**config.mk**
```make
export PLATFORM = ihp-sg13g2
export DESIGN_NAME = text_pack_ctrl_flat
export DESIGN_NICKNAME = d
export VERILOG_FILES = /design/src/rtl/text_pack_ctrl_pkg.sv /design/src/rtl/text_pack_ctrl_if.sv /design/src/rtl/ascii_pos_enc.sv /design/src/rtl/text_pack_ctrl.sv /design/src/flat_wrapper.sv
export SDC_FILE = /design/constraint.sdc
export NUM_CORES = 1
export LEC_CHECK = 0
export BUFFER_PORTS_ARGS = -buffer_cell sg13g2_buf_4
export CAP_MARGIN = 40
export CORE_MARGIN = 20
export CORE_UTILIZATION = 61
export DETAILED_ROUTE_END_ITERATION = 8
export PLACE_DENSITY = 0.87
export RECOVER_POWER = 25
export SYNTH_ARGS = -nofsm -noshare
export SYNTH_HDL_FRONTEND = slang
export SYNTH_HIERARCHICAL = 1
export SYNTH_SLANG_ARGS = --single-unit
```
**constraint.sdc**
```tcl
create_clock -name clk -period 3.4 [get_ports clk]
set_clock_uncertainty 0.15 [all_clocks]
set_input_delay 0.51 -clock clk [delete_from_list [all_inputs] [get_ports clk]]
set_output_delay 0.51 -clock clk [all_outputs]
set_load 0.02 [all_outputs]
```
**src/rtl/text_pack_ctrl_pkg.sv**
```systemverilog
// Shared definitions for the ASCII-to-position-code packer: code values,
// output word field offsets and controller states.
package text_pkg;

  localparam logic [4:0] POS_SPACE  = 5'd0;
  localparam logic [4:0] POS_A      = 5'd1;
  localparam logic [4:0] POS_COMMA  = 5'd29;
  localparam logic [4:0] POS_PERIOD = 5'd30;
  localparam logic [4:0] POS_QMARK  = 5'd31;

  localparam int SLOT0_LSB = 0;
  localparam int SLOT1_LSB = 5;
  localparam int SLOT2_LSB = 10;
  localparam int LAST_BIT  = 15;

  typedef enum logic {ACC, EMIT} state_t;

endpackage

```
**src/rtl/text_pack_ctrl_if.sv**
```systemverilog
// Character-in / packed-word-out handshake bundle for text_pack_ctrl.
interface text_pack_ctrl_if;
  logic       in_valid;
  logic       in_ready;
  logic [6:0] in_ascii;
  logic       in_last;
  logic       out_valid;
  logic       out_ready;
  logic [15:0] out_word;
  logic [1:0] out_nchars;

  modport master (
    output in_valid, in_ascii, in_last, out_ready,
    input  in_ready, out_valid, out_word, out_nchars
  );

  modport slave (
    input  in_valid, in_ascii, in_last, out_ready,
    output in_ready, out_valid, out_word, out_nchars
  );
endinterface

```
**src/rtl/ascii_pos_enc.sv**
```systemverilog
// Combinational ASCII to 5-bit character-position code encoder; anything
// outside space, lowercase letters and , . ? is flagged invalid with code 0.
module ascii_pos_enc
  import text_pkg::*;
(
  input  logic [6:0] ascii,
  output logic [4:0] pos,
  output logic       invalid
);

  logic [6:0] letter_ofs;
  assign letter_ofs = ascii - 7'h60;

  always_comb begin
    pos     = POS_SPACE;
    invalid = 1'b0;
    if (ascii == 7'h20) begin
      pos = POS_SPACE;
    end else if (ascii >= 7'h61 && ascii <= 7'h7A) begin
      pos = letter_ofs[4:0];
    end else if (ascii == 7'h2C) begin
      pos = POS_COMMA;
    end else if (ascii == 7'h2E) begin
      pos = POS_PERIOD;
    end else if (ascii == 7'h3F) begin
      pos = POS_QMARK;
    end else begin
      invalid = 1'b1;
    end
  end

endmodule

```
**src/rtl/text_pack_ctrl.sv**
```systemverilog
// Packs three 5-bit character codes per 16-bit word with a last flag, and
// counts unmapped characters in a saturating counter.
module text_pack_ctrl
  import text_pkg::*;
#(
  parameter bit DROP_INVALID = 1'b0,
  parameter int ERR_W        = 8
) (
  input  logic             clk,
  input  logic             rst_n,
  text_pack_ctrl_if.slave  bus,
  output logic [ERR_W-1:0] err_count
);

  localparam logic [ERR_W-1:0] ERR_MAX = {ERR_W{1'b1}};

  state_t              state;
  logic [1:0]          idx;
  logic [LAST_BIT-1:0] pack;

  logic [4:0]          pos;
  logic                invalid;
  logic                in_fire;
  logic                out_fire;
  logic                store;
  logic                complete;
  logic [LAST_BIT-1:0] pack_nxt;
  logic [1:0]          idx_nxt;

  ascii_pos_enc u_enc (
    .ascii   (bus.in_ascii),
    .pos     (pos),
    .invalid (invalid)
  );

  // While a word is pending, a new character can only enter alongside its drain.
  assign bus.in_ready = rst_n && ((state == ACC) || bus.out_ready);
  assign in_fire      = bus.in_valid && bus.in_ready;
  assign out_fire     = bus.out_valid && bus.out_ready;
  assign store        = in_fire && !(DROP_INVALID && invalid);
  assign complete     = in_fire && (bus.in_last || (store && idx == 2'd2));

  always_comb begin
    pack_nxt = pack;
    idx_nxt  = idx;
    if (store) begin
      case (idx)
        2'd0:    pack_nxt[SLOT0_LSB +: 5] = pos;
        2'd1:    pack_nxt[SLOT1_LSB +: 5] = pos;
        default: pack_nxt[SLOT2_LSB +: 5] = pos;
      endcase
      idx_nxt = idx + 2'd1;
    end
  end

  always_ff @(posedge clk or negedge rst_n) begin
    if (!rst_n) begin
      state          <= ACC;
      idx            <= 2'd0;
      pack           <= '0;
      bus.out_valid  <= 1'b0;
      bus.out_word   <= '0;
      bus.out_nchars <= 2'd0;
      err_count      <= '0;
    end else begin
      if (complete) begin
        bus.out_word   <= {bus.in_last, pack_nxt};
        bus.out_nchars <= idx_nxt;
        bus.out_valid  <= 1'b1;
        pack           <= '0;
        idx            <= 2'd0;
        state          <= EMIT;
      end else begin
        if (in_fire) begin
          pack <= pack_nxt;
          idx  <= idx_nxt;
        end
        if (out_fire) begin
          bus.out_valid <= 1'b0;
          state         <= ACC;
        end
      end
      if (in_fire && invalid && err_count != ERR_MAX) begin
        err_count <= err_count + 1'b1;
      end
    end
  end

endmodule

```
**src/flat_wrapper.sv**
```systemverilog
// flat-port wrapper written by rule: the top's interface ports become plain ports
module text_pack_ctrl_flat import text_pkg::*;
#(
  parameter bit DROP_INVALID = 1'b0,
  parameter int ERR_W        = 8
)
  (clk, rst_n, err_count, bus_in_valid, bus_in_ascii, bus_in_last, bus_out_ready, bus_in_ready, bus_out_valid, bus_out_word, bus_out_nchars);
  text_pack_ctrl_if bus_i ();
  input  logic clk;
  input  logic rst_n;
  output logic [ERR_W-1:0] err_count;
  input wire logic [$bits(bus_i.in_valid)-1:0] bus_in_valid;
  input wire logic [$bits(bus_i.in_ascii)-1:0] bus_in_ascii;
  input wire logic [$bits(bus_i.in_last)-1:0] bus_in_last;
  input wire logic [$bits(bus_i.out_ready)-1:0] bus_out_ready;
  output wire logic [$bits(bus_i.in_ready)-1:0] bus_in_ready;
  output wire logic [$bits(bus_i.out_valid)-1:0] bus_out_valid;
  output wire logic [$bits(bus_i.out_word)-1:0] bus_out_word;
  output wire logic [$bits(bus_i.out_nchars)-1:0] bus_out_nchars;
  assign bus_i.in_valid = bus_in_valid;
  assign bus_i.in_ascii = bus_in_ascii;
  assign bus_i.in_last = bus_in_last;
  assign bus_i.out_ready = bus_out_ready;
  assign bus_in_ready = bus_i.in_ready;
  assign bus_out_valid = bus_i.out_valid;
  assign bus_out_word = bus_i.out_word;
  assign bus_out_nchars = bus_i.out_nchars;
  text_pack_ctrl #(.DROP_INVALID(DROP_INVALID), .ERR_W(ERR_W)) u_core (.clk(clk), .rst_n(rst_n), .bus(bus_i), .err_count(err_count));
endmodule
```
* Word-level counts from Yosys, hierarchy flattened
Index checks and enable logic that the tools add are counted.
** Cells by class
- Bitwise gates (word level) :: 1
- Multiplexer cells :: 21
- $lt $le $gt $ge :: 2
- Add/sub/neg operators :: 3
- Eq/ne operators :: 7
- Reduce and logical (&&, ||, !) cells :: 14
** Operators by type and width (count)
- two-way mux 15 bit :: 3
- two-way mux 5 bit :: 8
- equality test 7 x 6 -> 1 bit, second input constant :: 4
- adder 8 x 1 -> 8 bit, second input constant :: 1
- logical AND 1 bit :: 8
- inequality test 8 bit, second input constant :: 1
- greater-or-equal comparator 7 bit, second input constant :: 1
- <= comparator 7 bit, second input constant :: 1
- two-way mux 1 bit :: 7
- two-way mux 2 bit :: 3
- subtractor 5 x 1 -> 5 bit, second input constant :: 1
- nonzero test 2 bit :: 2
- adder 2 x 1 -> 2 bit, second input constant :: 1
- equality test 2 x 1 -> 1 bit, second input constant :: 1
- equality test 2 bit, second input constant :: 1
- zero test 2 bit :: 1
- logical OR 1 bit :: 2
- OR reduction 2 bit :: 1
- inverter 1 bit :: 1
** Word-level totals
- Logic and storage cells :: 54
- Flip-flop bits (word level) :: 44

* Depth between registers and ports, before layout
Gate-level depths: netlist of run 1.
- Depth after elaboration :: 10
- Depth in mapped cells :: 7
- Gate-level depth less buffers :: 7

* By module
The synthesis of run 1 kept the hierarchy.
** Modules (own cells, without submodules)
- text_pack_ctrl :: times used 1, cells an instance 202, area each 3840.7 um^2, seq. area each 2155.5 um^2
- ascii_pos_enc :: times used 1, cells an instance 27, area each 277.6 um^2, seq. area each 0.0 um^2

* Worst setup path after synthesis of run 1
No wires, ideal clock.
- Path type :: input to register
- Start point :: in bus_in_ascii[0]
- End point :: reg u_core.err_count[6]
- Library setup time :: 0.122 ns
- Slack :: 1.712 ns
- Arrival :: 1.416 ns
- Stages :: 7
- Buffers on the path :: 0
- Cell sequence :: or3_2 -> nor4_1 -> a21oi_1 -> a21oi_2 -> nand3_1 -> nor3_1 -> mux2_1
** Between the ends
- Word-level cells in the longest chain between the ends :: 8
- Elaborated cells between the ends (all ways) :: 14
- Classes of those cells :: order compare (2); eq/ne (4); mux (5); reduce/logical (3)
** RTL lines
- start: declaration :: line flat_wrapper.sv:13 : input wire logic [$bits(bus_i.in_ascii)-1:0] bus_in_ascii;
- equality test 7 x 6 -> 1 bit :: line ascii_pos_enc.sv:25 : end else if (ascii == 7'h3F) begin
- two-way mux 1 bit :: line ascii_pos_enc.sv:25
- two-way mux 1 bit :: line ascii_pos_enc.sv:23 : end else if (ascii == 7'h2E) begin
- two-way mux 1 bit :: line ascii_pos_enc.sv:21 : end else if (ascii == 7'h2C) begin
- two-way mux 1 bit :: line ascii_pos_enc.sv:19 : end else if (ascii >= 7'h61 && ascii <= 7'h7A) begin
- two-way mux 1 bit (*) :: line ascii_pos_enc.sv:17 : if (ascii == 7'h20) begin
- named net u_core.invalid :: line text_pack_ctrl.sv:22 : logic invalid;
- logical AND 1 bit (*) (2 in series) :: line text_pack_ctrl.sv:83 : if (in_fire && invalid && err_count != ERR_MAX) begin
- end signal: assignment :: line text_pack_ctrl.sv:84 : err_count <= err_count + 1'b1;
- end: declaration :: line text_pack_ctrl.sv:12 : output logic [ERR_W-1:0] err_count
Mark *: on every way through the listed nets, which the timed path passes. The rest lies on a longest branch.
A chain may end at the register's enable or synchronous reset.

* Worst setup path after layout of run 1
- Start point :: in rst_n
- End point :: reg u_core.pack[7]
** Between the ends
- Word-level cells in the longest chain between the ends :: 6
- Elaborated cells between the ends (all ways) :: 9
- Classes of those cells :: mux (3); reduce/logical (6)
** RTL lines
- start: declaration :: line flat_wrapper.sv:10 : input logic rst_n;
- logical AND 1 bit (*) :: line text_pack_ctrl.sv:37 : assign bus.in_ready = rst_n && ((state == ACC) || bus.out_ready);
- logical AND 1 bit (*) :: line text_pack_ctrl.sv:38 : assign in_fire = bus.in_valid && bus.in_ready;
- logical AND 1 bit :: line text_pack_ctrl.sv:41 : assign complete = in_fire && (bus.in_last || (store && idx == 2'd2));
- logical OR 1 bit :: line text_pack_ctrl.sv:41
- logical AND 1 bit :: line text_pack_ctrl.sv:41
- two-way mux 15 bit or nonzero test 2 bit (tied branches)
- end signal: assignment :: line text_pack_ctrl.sv:75 : pack <= pack_nxt;
- end: declaration :: line text_pack_ctrl.sv:19 : logic [LAST_BIT-1:0] pack;
Mark *: on every way between the ends. The rest lies on a longest branch, timed or not. The select of a mux whose other input is x is not followed.

==> results of run 1 <==
-- per-layer routing --
layer	share of wire [%]	track usage, %
Metal5	0	0
Metal4	1.5	0
Metal3	43	10.6
Metal2	55	18.7
-- power groups by stage --
stage                     Combinational (mW)  Clock (mW)  Sequential, mW
after floorplan                        0.202           0            1.04
after global placement                 0.439           0           0.997
after detailed placement               0.449           0            1.00
after CTS                              0.454       0.220           0.994
after global routing                   0.488       0.241            1.01
final                                  0.445       0.218           0.992
-- state kept, by name (all words and copies together), names as in the netlist --
name	count
u_core/bus.out_nchars	2
u_core/bus.out_word	16
u_core/err_count	8
u_core/idx	2
u_core/pack	15
u_core/state	1
-- metrics by stage --
step	setup slack [ns]	power, mW	utilization (%)	instance area [µm²]
3_3_place_gp	1.55	1.44	72.8	4720
3_5_place_dp	1.53	1.45	72.8	4720
2_1_floorplan	1.71	1.25	-	4120
6_report	1.71	1.65	75.1	4860
5_1_grt	1.63	1.74	75.1	4860
4_1_cts	1.78	1.67	75.2	4870
-- cell type report --
type / count / share of cell area [%]
sequential: 44 / 44.3
multi-input combinational: 168 / 37.2
timing repair buffer: 57 / 14.2
clock buffer: 9 / 2.69
inverter: 9 / 1.12
clock inverter: 4 / 0.448
-- cell usage in the layout, fill, tap and decap left out, types with 10 or more instances in the layout --
cell type and instances:
buf_4 47, dfrbpq_1 44, mux2_1 24, a21oi_1 23
o21ai_1 20, buf_1 19, nand2_1 19, nor2b_1 13
inv_1 12, a22oi_1 11, nor2_1 10
-- Yosys cell counts (all sizes together) --
cell,instances
dfrbpq,44
a21oi,24
mux2,24
nand2,20
o21ai,20
nor2b,14
nor2,12
a22oi,11
inv,9
nand3,9
buf,8
a21o,6
and2,4
nand2b,4
nor3,4
and4,3
nor4,3
or2,3
nand4,2
or3,2
xor2,2
a221oi,1
-- cell families after synthesis --
logic type	Yosys count
and+or+nand+nor	80
xor gates and xnor gates	2
buffers and inverters	17
muxes	24
DFF	44
AOI/OAI and AO/OA	62
-- path summary, 6_finish.rpt --
| check | endpoint | depth (start not counted) | start |
|---|---|---|---|
| max reg2reg | u_core/bus.out_word[6] | 5 | u_core/idx[0] |
| min in group asynchronous | u_core/bus.out_word[15] | 1 | rst_n |
| min | u_core/pack[14] | 2 | u_core/pack[14] |
| max in group asynchronous | u_core/pack[5] | 3 | rst_n |
| min reg2reg | u_core/pack[14] | 2 | u_core/pack[14] |
| max | u_core/pack[7] | 8 | rst_n |
-- worst min-delay path, stage by stage, from the launching register on --
cell	delay (ns)
dfrbpq_1	0.18
nand2_1	0.03
o21ai_1	0.04
==> impl_metrics.yaml, run 1 <==
detailed_routing:
  via_per_inst: 6.25
  wl_metal2_um: 3880
  route.metal3.wl_um: 3060
  drc: 0
  ant_nets: 0
  drt_iter0_markers: 68
  wl_per_cell_um: 24.2
  totalWireLength_um: 7040
  wl_metal4_um: 103
  drtPass1Iterations: 4
  vias: 1819
clock_network:
  postCtsResizedCells: 0
  numCtsBuffers: 9
  cts_root_buf: "buf_4"
  cts.path.max_buffers: 2
  clk_pin_slew_ns: 0.04
  post-cts-setup-buffer-count: 0
  cts_tree: "done"
  cts_sinks: 44
  clk_latency_ns: 0.23
  postCtsHoldBufs: 0
  htreeDepth: 3
sta:
  slew_violations: 0
  rsz0062_at_grt: "false"
  final.setup.tns_ns: 0
  holdWs_ns: 0.140
  finalCriticalPeriod_ns: 1.69
  drv_fanout: 0
  fin_crit_sh_pct: 49.6
  slew_headroom_pct: 83.3
  max_slew.worst_pin.slew_ns: 0.419
  setup_viol: 0
  hold_viol_final: 0
  fmax_mhz: 593
pwr:
  intPower_mw: 1.25
  share_comb_of_total_power_pct: 26.9
  powerDensity_nw_per_um2: 340
  p_sw_mw: 0.405
  pwr-share-seq_pct: 60.0
  clkPwrFrac_pct: 13.2
  p_leak_nw: 134
  swShare_pct: 24.5
  irDropWorstVdd_v: 0.00248
critical_path:
  worstSetupPathType: "in2reg"
  cpMostUsedCell: "buf_1"
  max_stage_delay_ns: 0.20
  rrSetupSlack_ns: 1.93
  startpoint_type: "input port"
  cp.required_ns: 3.35
  cpLargestDelayFamily: "buffers and inverters"
  crit_slowest_cell: "buf_1"
  crit_buf_inv: 4
  setup.worst_path.end_class: "flop"
  worstPathCellList: "buf_1 > buf_1 > and2_2 > nand2_2 > buf_1 > buf_1 > a22oi_1 > o21ai_1"
  crit_arrival_ns: 1.64
  path_max_fanout: 8
global_route:
  first_global_vias: 1911
  grt_pass1_wl_um: 11600
  grtUsageTotal_pct: 7.09
  grt_overflow: 0
  antenna_found_initial: 0
  grt_max_degree: 9
layout:
  register_area_um2: 2160
  fin_nets: 301
  drive_gt1_share_pct: 19.6
  multi_input_area_um2: 1810
  stdcell_count: 291
  synthToLayoutAreaGrowth_pct: 18.1
  fill_cells: 281
  antenna_cells: 0
synthesis:
  ys_types: 33
  synthMuxAreaShare_pct: 10.6
  synth_comb_area_leader: "simple AND/OR/NAND/NOR gates"
  synth_top_area_share_pct: 52.3
  syn_avg_cell_area_um2: 18.0
  yosysWarnings: 5
  seq_area_frac_synth_pct: 52.3
  yosysTopAreaCell: "dfrbpq_1"
  synth_compound_area_share_pct: 14.9
  synthXorXnorAreaFrac_pct: 0.705
  syn_nets: 241
  synth-simple-area-share_pct: 17.8
  synth_cells: 229
  ys_seq_elements: 44
  synthTopCellsByArea: "dfrbpq_1 (52%), mux2_1 (11%), a21oi_1 (5.1%)"
  synthesis.area_um2: 4120
floorplan:
  rows: 21
  core_area_um2: 6480
  die_h_um: 122
  initial_core_util_pct: 63.6
  io_pins: 40
  die_w_um: 122
  n_tap_cell: 0
  design.die.area_um2: 14900
job:
  max-cap-violations: 0
place:
  dp_cells: 278
  io_buffers: 39
  gp_congestion: 0.491
  dp_hpwl_um: 5460
status:
  status: "finished, final reports clean"
hold_path:
  min_path_type: "reg2reg"
Power figures use the tool's default switching activity.
==> run 2, diff against run 1 <==
Settings changed: CORE_UTILIZATION 61 to 56, PLACE_DENSITY 0.87 to 0.81.
Clock period 3.4 ns to 1.7 ns, I/O delays scaled along.
==> run 2 against run 1 <==
Sequential share of layout area shrank 0.13 points. Sequential cell count unchanged. Combinational power is 100% higher. Critical endpoint is now u_core/err_count[6]. Global-route usage down 0.51 points. Final cell count grew 0.69%. Non-clock buffer count rose by 2. Register-to-register slack worse by 1.6 ns. Die area up 6.0%. Setup slack got worse by 1.4 ns. Final area grew 0.30%. Wire length up 2.2%.
==> impl_metrics.yaml, run 2 (synthesis results as in run 1) <==
status:
  status: "finished, final reports clean"
clock_network:
  htreeDepth: 3
  postCtsResizedCells: 0
  clk_latency_ns: 0.22
  postCtsHoldBufs: 0
  clk_pin_slew_ns: 0.05
  cts.path.max_buffers: 2
  cts_root_buf: "buf_4"
  post-cts-setup-buffer-count: 0
  numCtsBuffers: 9
  cts_tree: "done"
  cts_sinks: 44
layout:
  largest_reg_flops: 16
  drive_gt1_share_pct: 19.5
  synthToLayoutAreaGrowth_pct: 18.4
  top_register: "u_core/bus.out_word"
  fin_nets: 303
  reg_top3: "u_core/bus.out_word x16, u_core/pack x15, u_core/err_count x8"
  antenna_cells: 0
  final_common_cell: "buf_4"
  final_cell_mix: "buf_4 (47), dfrbpq_1 (44), mux2_1 (24)"
sta:
  finalCriticalPeriod_ns: 1.38
  final.setup.tns_ns: 0
  slew_headroom_pct: 89.1
  setup_viol: 0
  holdWs_ns: 0.116
  rsz0062_at_grt: "false"
  drv_fanout: 0
  hold_viol_final: 0
  slew_violations: 0
  max_slew.worst_pin.slew_ns: 0.274
  fmax_mhz: 723
  fin_crit_sh_pct: 81.4
place:
  dp_hpwl_um: 5670
  io_buffers: 39
  gp_congestion: 0.479
global_route:
  grt_max_degree: 9
  first_global_vias: 1892
  grt_overflow: 0
  grt_pass1_wl_um: 11800
  antenna_found_initial: 0
  grtUsageTotal_pct: 6.58
critical_path:
  worstSetupPathType: "in2reg"
  cp.required_ns: 1.66
  crit_arrival_ns: 1.34
  path_max_fanout: 6
  setup.worst_path.end_class: "flop"
  startpoint_type: "input port"
detailed_routing:
  vias: 1828
  totalWireLength_um: 7200
  wl_per_cell_um: 24.6
  ant_nets: 0
  drt_iter0_markers: 134
  via_per_inst: 6.24
  drc: 0
  drtPass1Iterations: 4
hold_path:
  min_path_type: "in2async"
floorplan:
  n_tap_cell: 0
  die_w_um: 126
  design.die.area_um2: 15800
  die_h_um: 126
  core_area_um2: 6780
  io_pins: 40
  rows: 21
  initial_core_util_pct: 60.7
job:
  max-cap-violations: 0
pwr:
  p_leak_nw: 147
  irDropWorstVdd_v: 0.0111
  powerDensity_nw_per_um2: 676
[run 2: cell count changes in the layout (fill, tap and decap cells not counted)]
cell	delta
buf_1	+2
[run 2: where the power goes]
part           switching, mW  internal, mW
logic                  0.421         0.467
clock network          0.220         0.201
registers              0.158          1.83
[run 2: path summary, 6_finish.rpt]
path | start | cells after the start | slack [ns] | endpoint
min in group clk | bus_in_last | 4 | 0.13 | u_core/idx[0]
setup reg to reg | u_core/idx[1] | 6 | 0.34 | u_core/bus.out_word[14]
setup / recovery | bus_in_ascii[0] | 8 | 0.32 | u_core/err_count[6]
hold / removal | rst_n | 1 | 0.12 | u_core/pack[0]
hold reg to reg | u_core/pack[11] | 2 | 0.14 | u_core/pack[11]
max in group asynchronous | rst_n | 4 | 0.58 | u_core/bus.out_word[11]
[run 2: metrics by stage]
step | std cells | total power, mW | setup WS (ns) | cell area, µm² | utilization (%)
after CTS | 293 | 3.33 | 0.330 | 4880 | 72.0
after detailed placement | 280 | 2.91 | 0.0893 | 4730 | 69.8
final | 293 | 3.30 | 0.316 | 4880 | 71.9
after floorplan | 229 | 2.49 | 0.267 | 4120 | -
after global routing | 293 | 3.47 | 0.211 | 4880 | 71.9
after global placement | 280 | 2.88 | 0.0906 | 4730 | 69.8
[run 2: cell type report]
type                            count  area [µm²]
Sequential cell                    44        2160
Timing Repair Buffer               59         704
Inverter                            9        54.4
Fill cell                         339        1910
Clock buffer                        9         131
Clock inverter                      4        21.8
Multi-Input combinational cell    168        1810
[run 2: critical path: stages]
cell and delay [ns]:
buf_4 0.07, or3_2 0.19, nor4_1 0.11, a21oi_1 0.07
a21oi_2 0.09, nand3_1 0.20, nor3_1 0.17, mux2_1 0.19
[run 2: per-layer routing]
layer / routed length (µm) / vias up / track usage, %
Metal1: - / 974 / -
Metal2: 3780 / 817 / 17.2
Metal3: 3210 / 37 / 10.0
Metal4: 209 / 0 / 0
Metal5: 0 / - / 0
